[config.mk]
export PLATFORM = ihp-sg13g2
export DESIGN_NAME = seq_shifter
export DESIGN_NICKNAME = d
export VERILOG_FILES = /design/src/rtl/alu_shift_pkg.sv /design/src/rtl/seq_shifter_shift_step.sv /design/src/rtl/seq_shifter.sv
export SDC_FILE = /design/constraint.sdc
export NUM_CORES = 1
export LEC_CHECK = 0
export BUFFER_PORTS_ARGS = -buffer_cell sg13g2_buf_2
export CORE_AREA = 25 25 88 91
export CTS_BUF_LIST = sg13g2_buf_2
export DETAILED_ROUTE_END_ITERATION = 8
export DIE_AREA = 0 0 113 116
export HOLD_SLACK_MARGIN = 0.15
export PLACE_DENSITY = 0.76
export SETUP_SLACK_MARGIN = 0.05
export SLEW_MARGIN = 40
export SYNTH_ARGS = -nofsm -noshare
export SYNTH_HDL_FRONTEND = slang
export SYNTH_SLANG_ARGS = --single-unit
[constraint.sdc]
create_clock -name clk -period 1.2 [get_ports clk]
set_input_delay 0.24 -clock clk [delete_from_list [all_inputs] [get_ports clk]]
set_output_delay 0.24 -clock clk [all_outputs]
set_load 0.05 [all_outputs]
[src/rtl/alu_shift_pkg.sv]
// Shared definitions for the sequential shifter datapath.
//   sh_mode_e : shift/rotate mode encodings as carried on the 2-bit mode bus
//   state_e   : control FSM states of seq_shifter
package alu_shift_pkg;

  typedef enum logic [1:0] {
    SH_LSR    = 2'b00,  // logical right, zero fill
    SH_RFILL1 = 2'b01,  // right, ones fill
    SH_LSL    = 2'b10,  // logical left, zero fill
    SH_ROR    = 2'b11   // rotate right
  } sh_mode_e;

  typedef enum logic [1:0] {
    IDLE  = 2'b00,
    SHIFT = 2'b01,
    DONE  = 2'b10
  } state_e;

endpackage

[src/rtl/seq_shifter_shift_step.sv]
// shift_step: combinational single-position shift/rotate.
//   data  (in)  : current word
//   mode  (in)  : sh_mode_e encoding
//   next  (out) : word after one step
//   carry (out) : bit that left the word on this step
module shift_step
  import alu_shift_pkg::*;
#(
  parameter int unsigned ancho = 4
) (
  input  logic [ancho-1:0] data,
  input  logic [1:0]       mode,
  output logic [ancho-1:0] next,
  output logic             carry
);

  always_comb begin
    next  = data;
    carry = 1'b0;
    case (sh_mode_e'(mode))
      SH_LSR: begin
        carry = data[0];
        next  = {1'b0, data[ancho-1:1]};
      end
      SH_RFILL1: begin
        carry = data[0];
        next  = {1'b1, data[ancho-1:1]};
      end
      SH_LSL: begin
        carry = data[ancho-1];
        next  = {data[ancho-2:0], 1'b0};
      end
      SH_ROR: begin
        carry = data[0];
        next  = {data[0], data[ancho-1:1]};
      end
      default: begin
        next  = data;
        carry = 1'b0;
      end
    endcase
  end

endmodule

[src/rtl/seq_shifter.sv]
// seq_shifter: multi-cycle shifter/rotator, one bit position per clock.
//   clk, rst_n      : clock, synchronous active-low reset
//   start           : request, sampled only while idle
//   a, b, mode      : operand, unsigned shift amount, sh_mode_e mode
//   busy            : high whenever the FSM is not idle
//   done            : one-cycle pulse, aluresult/aluflags freshly valid
//   aluresult       : registered result, held until the next done
//   aluflags        : carry, last bit shifted/rotated out (0 when b=0)
module seq_shifter
  import alu_shift_pkg::*;
#(
  parameter int unsigned ancho = 4
) (
  input  logic             clk,
  input  logic             rst_n,
  input  logic             start,
  input  logic [ancho-1:0] a,
  input  logic [ancho-1:0] b,
  input  logic [1:0]       mode,
  output logic             busy,
  output logic             done,
  output logic [ancho-1:0] aluresult,
  output logic             aluflags
);

  state_e           state;
  logic [ancho-1:0] data;
  logic [ancho-1:0] cnt;
  sh_mode_e         mode_r;
  logic             carry;

  logic [ancho-1:0] step_data;
  logic             step_carry;

  shift_step #(.ancho(ancho)) u_step (
    .data  (data),
    .mode  (mode_r),
    .next  (step_data),
    .carry (step_carry)
  );

  // busy and done are registered alongside the state so that they track
  // state != IDLE and state == DONE without any input-to-output path.
  always_ff @(posedge clk) begin
    if (!rst_n) begin
      state     <= IDLE;
      data      <= '0;
      cnt       <= '0;
      mode_r    <= SH_LSR;
      carry     <= 1'b0;
      busy      <= 1'b0;
      done      <= 1'b0;
      aluresult <= '0;
      aluflags  <= 1'b0;
    end else begin
      case (state)
        IDLE: begin
          done <= 1'b0;
          if (start) begin
            data   <= a;
            cnt    <= b;
            mode_r <= sh_mode_e'(mode);
            carry  <= 1'b0;
            busy   <= 1'b1;
            state  <= SHIFT;
          end
        end
        SHIFT: begin
          if (cnt != '0) begin
            data  <= step_data;
            carry <= step_carry;
            cnt   <= cnt - ancho'(1);
          end else begin
            aluresult <= data;
            aluflags  <= carry;
            done      <= 1'b1;
            state     <= DONE;
          end
        end
        DONE: begin
          done  <= 1'b0;
          busy  <= 1'b0;
          state <= IDLE;
        end
        default: begin
          done  <= 1'b0;
          busy  <= 1'b0;
          state <= IDLE;
        end
      endcase
    end
  end

endmodule

==> impl_metrics.toml, run 1 <==
[global_routing]
grt_start_max_net_pins = 9
antenna_found_initial = 0
grt_pass1_wl_um = 5700
grt_pass1_vias = 879
track_usage_pct = 4.07
grt_overflow = 0

[route]
wl_metal4_um = 114
drc = 0
wl_metal2_um = 2060
drt_wl_total_um = 3560
antenna_left = 0
vias_per_cell = 5.57
via_count = 908
dr.first_iter.drc_count = 66
wl_metal3_um = 1380
first_pass_iters = 4
wire_per_inst_um = 21.8

[sta]
whs_ns = 0.218
drv_fanout = 0
clock_skew_ns = 0.00539
period_needed_ns = 1.07
max_freq_mhz = 932
worstMarginPinSlew_ns = 0.266
rsz0062_at_grt = "no"
relSlewSlack_pct = 89.4
drv_slew = 0
fin_ws_ns = 0.127
fin_tns_setup_ns = 0
finalHoldViolations = 0
setup_viol = 0
fin_crit_sh_pct = 89.5

[synth]
netlist_instances = 118
yosys.area_share.simple_pct = 25.0
synthDistinctLibCells = 25
yosysSeqAreaShare_pct = 51.3
synth-xor-area-share_pct = 0
synth-compound-area-share_pct = 15.3
avgSynthCellArea_um2 = 16.2
yosysMostFrequentCell = "dfrbpq_1"
synth_top_area_share_pct = 51.3
muxShareOfSynthArea_pct = 3.80
yosysTopAreaCell = "dfrbpq_1"
synth_area_um2 = 1910
yosys_warnings = 1
synth_area_leaders = "dfrbpq_1 51%, o21ai_1 6.2%, nand2_1 6.1%"
synth_comb_area_leader = "simple AND/OR/NAND/NOR gates"
synth_seq_cells = 20
yosys-top-cells-count = "20 x dfrbpq_1, 16 x nand2_1, 13 x o21ai_1"
synthFlopType = "dfrbpq_1"

[layout]
antenna_cells = 0
stdcell_area_um2 = 2270
finalNonFillerCells = 163
fin_nets = 178
drive_gt1_share_pct = 18.4
syn2layout_area_growth_pct = 18.6

[setup_path]
crit_path_start_kind = "flip-flop"
cp_max_fo = 8
critPathKind = "flip-flop to flip-flop"
r2r-start = "cnt[0]$_SDFFE_PN0P_"
crit_required_ns = 1.26
r2r_end = "data[0]$_SDFFE_PN0P_"
r2r_cells = 5
crit_arrival_ns = 1.13
r2r_slack_ns = 0.13
startpoint = "cnt[0]$_SDFFE_PN0P_"
cp-end-kind = "flip-flop"

[job]
drv_cap = 0

[min_path]
min_to = "mode_r[1]$_SDFFE_PN0P_"
hold_path_class = "input port to flip-flop"
hold-path-cell-count = 3
min-delay-start = "mode[1]"

[power]
power.density_nw_per_um2 = 693
p_leak_uw = 0.115
peakVddDrop_v = 0.00310

[cts]
cts_made_buffers = 5
postCtsHoldBufs = 0
htreeDepth = 2
cts.repair.resized = 0
clockRootBuffer = "buf_2"
clock_latency_ns = 0.19
clkSinkCount = 20
cts_tree = "built"
post-cts-setup-buffers = 0
cts_max_path_buffers = 2
clk_pin_slew_ns = 0.06

[placement]
pre_cts_ws_ns = 0.154
hpwlAfterDp_um = 2870
routabilityCongestion = 0.502
io_buffers = 19
placed_area_um2 = 2220
dp_cells = 158

[run_status]
status = "complete, no violations"

[floorplanning]
initial_utilization_pct = 47.6
taps = 0
boundaryPins = 20
core-area_um2 = 4010
row_count = 17
die_h_um = 116
dieArea_um2 = 13100
die_w_um = 113
area by class of cell:
type | count | area (um2)
clock buffers | 5 | 45.4
multi-input cells | 87 | 842
inverters | 4 | 21.8
tie cells | 20 | 145
repair buffers | 27 | 232
flip-flops and latches | 20 | 980
fillers | 235 | 1740
how the worst max path moves through the flow:
stage / endpoint / cells past startpoint
final: data[0]$_SDFFE_PN0P_ / 5
after CTS: data[0]$_SDFFE_PN0P_ / 5
after detailed placement: carry$_SDFFE_PN0P_ / 5
after floorplan: carry$_SDFFE_PN0P_ / 5
after global routing: carry$_SDFFE_PN0P_ / 5
after global placement: data[0]$_SDFFE_PN0P_ / 5
placed cells by master, fill, tap and decap left out, types with 2 or more instances in the layout:
| master | count |
|---|---|
| nor2_1 | 9 |
| dfrbpq_1 | 20 |
| nor2b_1 | 3 |
| a221oi_1 | 2 |
| mux2_1 | 4 |
| buf_2 | 25 |
| a21oi_1 | 11 |
| and2_1 | 2 |
| o21ai_1 | 13 |
| tiehi | 20 |
| a22oi_1 | 3 |
| nand2_1 | 16 |
| nand2b_1 | 9 |
| inv_1 | 4 |
| or3_2 | 2 |
| nand3_1 | 5 |
| buf_1 | 7 |
per-stage QoR:
| step | total power (uW) | utilization, % |
|---|---|---|
| 6_report | 1570 | 56.5 |
| 4_1_cts | 1580 | 56.5 |
| 5_1_grt | 1650 | 56.5 |
| 2_1_floorplan | 1280 | - |
| 3_5_place_dp | 1370 | 55.4 |
| 3_3_place_gp | 1360 | 55.4 |
logic make-up (layout without fill, tap and decap cells):
group                  count (synthesis)  in the layout
AND/OR/NAND/NOR                       53             53
AO/OA/AOI/OAI                         30             30
flip-flops                            20             20
buffers and inverters                 10             36
multiplexers                           4              4
other                                  1             20
registers in the layout (all words and copies together) (netlist names):
signal and count:
aluresult 4, cnt 4, data 4, mode_r 2, state 2, aluflags 1
busy 1, carry 1, done 1
critical path, stage by stage, from the launching register on:
cell and delay (ns):
dfrbpq_1 0.26, or4_2 0.27, a221oi_1 0.13, buf_1 0.16
nand2_1 0.08, o21ai_1 0.05
layer usage:
metal | global-route usage [%] | part of all wire [%] | vias to the layer above
Metal4 | 0 | 3.2 | 2
Metal3 | 5.60 | 39 | 23
Metal5 | 0 | 0.14 | -
Metal1 | - | - | 493
Metal2 | 11.3 | 58 | 390
report_power, final:
group | switching (uW) | total (uW) | internal, uW
registers | 54.5 | 1050 | 997
clock network | 131 | 214 | 82.7
logic | 175 | 306 | 131
total | 360 | 1570 | 1210
No activity file was read; power rests on OpenSTA's default activity.
==> run 2: changes to the inputs <==
ABC_AREA = 1   (was not set)
PLACE_DENSITY = 0.75   (was 0.76)
==> run 2 against run 1 <==
Clock-buffer cell count did not move. Register-to-register slack improved by 0.02 ns. Final cell count grew 12%. Combinational power hardly changed. Worst hold slack better by 0.034 ns. Die area stayed put. Routed wire length shrank 8.7%. Critical path type unchanged. Fmax increased by 1.8%. Sequential share of layout area fell by 0.24 points. Clock power up 5%. Setup slack gained 0.019 ns.
==> impl_metrics.toml, run 2 <==
[run_status]
status = "complete, no violations"

[route]
antenna_left = 0
via_count = 920
drt_wl_total_um = 3250
wire_per_inst_um = 17.9
vias_per_cell = 5.05
first_pass_iters = 4
dr.first_iter.drc_count = 64
drc = 0

[setup_path]
cp-end-kind = "flip-flop"
crit_required_ns = 1.28
r2r_slack_ns = 0.15
critPathKind = "flip-flop to flip-flop"
crit_path_start_kind = "flip-flop"
critPathMaxStageDelay_ns = 0.22
crit_arrival_ns = 1.13
slowest_stage = "dfrbpq_1"
crit_chain = "nor2_2 -> nand3_1 -> buf_4 -> nand2_2 -> nand2_2 -> nor2_2 -> buf_2 -> nand2_1 -> nand2_1"
cp_max_fo = 5
path_delay_family = "simple AND/OR/NAND/NOR gates"
path_buf_inv = 2

[layout]
reg.largest.list = "aluresult (4), cnt (4), data (4)"
drive_gt1_share_pct = 19.2
fillers = 235
syn2layout_area_growth_pct = 22.3
final_cell_mix = "41 x nand2_1, 26 x buf_2, 20 x dfrbpq_1, 20 x tiehi, 16 x inv_1"
antenna_cells = 0
stdcell_area_um2 = 2280
fin_nets = 197
layout_commonest_cell = "nand2_1"
multi_input_area_um2 = 729
regArea_um2 = 980
finish.utilization_pct = 56.8

[placement]
io_buffers = 19
pre_cts_ws_ns = 0.0769
hpwlAfterDp_um = 2560
placed_area_um2 = 2180
routabilityCongestion = 0.498

[floorplanning]
initial_utilization_pct = 46.5
die_h_um = 116
boundaryPins = 20
core-area_um2 = 4010
taps = 0
row_count = 17
dieArea_um2 = 13100
die_w_um = 113

[synth]
synth_area_um2 = 1860
netlist_instances = 128
yosys-top-cells-count = "41 x nand2_1, 20 x dfrbpq_1, 16 x inv_1"
yosys_warnings = 1
yosysTopAreaCell = "dfrbpq_1"
yosysMostFrequentCell = "nand2_1"
avgSynthCellArea_um2 = 14.6
synth_top_area_share_pct = 52.6
synth_area_leaders = "dfrbpq_1 53%, nand2_1 16%, o21ai_1 7.3%"
yosysSeqAreaShare_pct = 52.6
synthDistinctLibCells = 17
synthFlopType = "dfrbpq_1"
synth_seq_cells = 20

[cts]
htreeDepth = 2
clockRootBuffer = "buf_2"
clock_latency_ns = 0.20
clkSinkCount = 20
cts_max_path_buffers = 2
postCtsHoldBufs = 0
clk_pin_slew_ns = 0.07
cts_tree = "built"
cts_made_buffers = 5

[sta]
fin_tns_setup_ns = 0
worstMarginPinSlew_ns = 0.179
setup_viol = 0
whs_ns = 0.252
rsz0062_at_grt = "no"
finalHoldViolations = 0
drv_slew = 0
relSlewSlack_pct = 92.9
clock_skew_ns = 0.00869
fin_ws_ns = 0.145
fin_crit_sh_pct = 87.9
max_freq_mhz = 948
period_needed_ns = 1.05
drv_fanout = 0

[global_routing]
track_usage_pct = 3.58
antenna_found_initial = 0
grt_overflow = 0
grt_pass1_vias = 847
grt_start_max_net_pins = 9
grt_pass1_wl_um = 4960

[min_path]
hold_path_class = "input port to flip-flop"

[power]
power.density_nw_per_um2 = 686
pwr-share-clk_pct = 14.3
intPower_uw = 1200
peakVddDrop_v = 0.00361
pwr-share-seq_pct = 66.0
p_sw_share_pct = 23.5
p_leak_uw = 0.116
p_sw_uw = 368
pwr-share-comb_pct = 19.6

[job]
drv_cap = 0
## run 2: cell types whose count changed after synthesis, moves of 3 or more
cell / change
mux2_1: -4
nand2_1: +25
buf_1: -5
nand2b_1: -9
nand3_1: -3
nor2b_1: -3
nor2_1: -3
nor2_2: +4
a22oi_1: -3
inv_1: +12
## run 2: metrics by stage
stage | std cells | power, uW
after global placement | 171 | 1320
final | 182 | 1560
after CTS | 177 | 1550
after detailed placement | 171 | 1330
after floorplan | 147 | 1250
after global routing | 182 | 1640
## run 2: timing repair
item,CTS,global route
setup buffers,1,5
endpoints found under the setup margin,1,6
resized for setup,0,1
pin swaps,1,2
hold endpoints to repair,0,0
## run 2: per-layer routing
layer | part of all wire (%) | global-route usage, % | wire length (um)
Metal2 | 54 | 8.72 | 1770
Metal3 | 44 | 5.85 | 1420
Metal5 | 0 | 0 | 0
Metal4 | 1.7 | 0 | 56
## run 2: kinds of logic after synthesis
logic type,share of synthesized area (%)
other,0.389
AND/OR/NAND/NOR,24.0
XOR/XNOR,0.779
buffers and inverters,7.89
AO/OA/AOI/OAI,14.4
flip-flops,52.6
## run 2: final cells by class
type                    instances  share of cell area (%)
clock buffers                   5                    1.99
inverters                      17                    4.14
multi-input cells              87                    32.0
flip-flops and latches         20                    43.0
tie cells                      20                    6.37
repair buffers                 33                    12.5
## run 2: path summary, 6_finish.rpt
kind,to,start,cells after the start
worst max-delay path,cnt[3]$_SDFFE_PN0P_,cnt[0]$_SDFFE_PN0P_,9
worst min-delay path,busy$_SDFFE_PN0P_,start,3
worst max register to register,cnt[3]$_SDFFE_PN0P_,cnt[0]$_SDFFE_PN0P_,9
worst min register to register,busy$_SDFFE_PN0P_,state[1]$_SDFFE_PN0P_,1
## run 2: power by group through the flow
stage               sequential (uW)  clock, uW  combinational, uW
floorplan                      1090          0                160
global placement               1050          0                274
detailed placement             1050          0                281
CTS                            1030        233                287
global route                   1040        264                339
finish                         1030        224                307
## run 2: worst reg2reg max path: cells and delay by family (launching register included)
| kind | cells | stage delay (ns) |
|---|---|---|
| flip-flops | 1 | 0.22 |
| buffers and inverters | 2 | 0.22 |
| AND/OR/NAND/NOR | 7 | 0.50 |
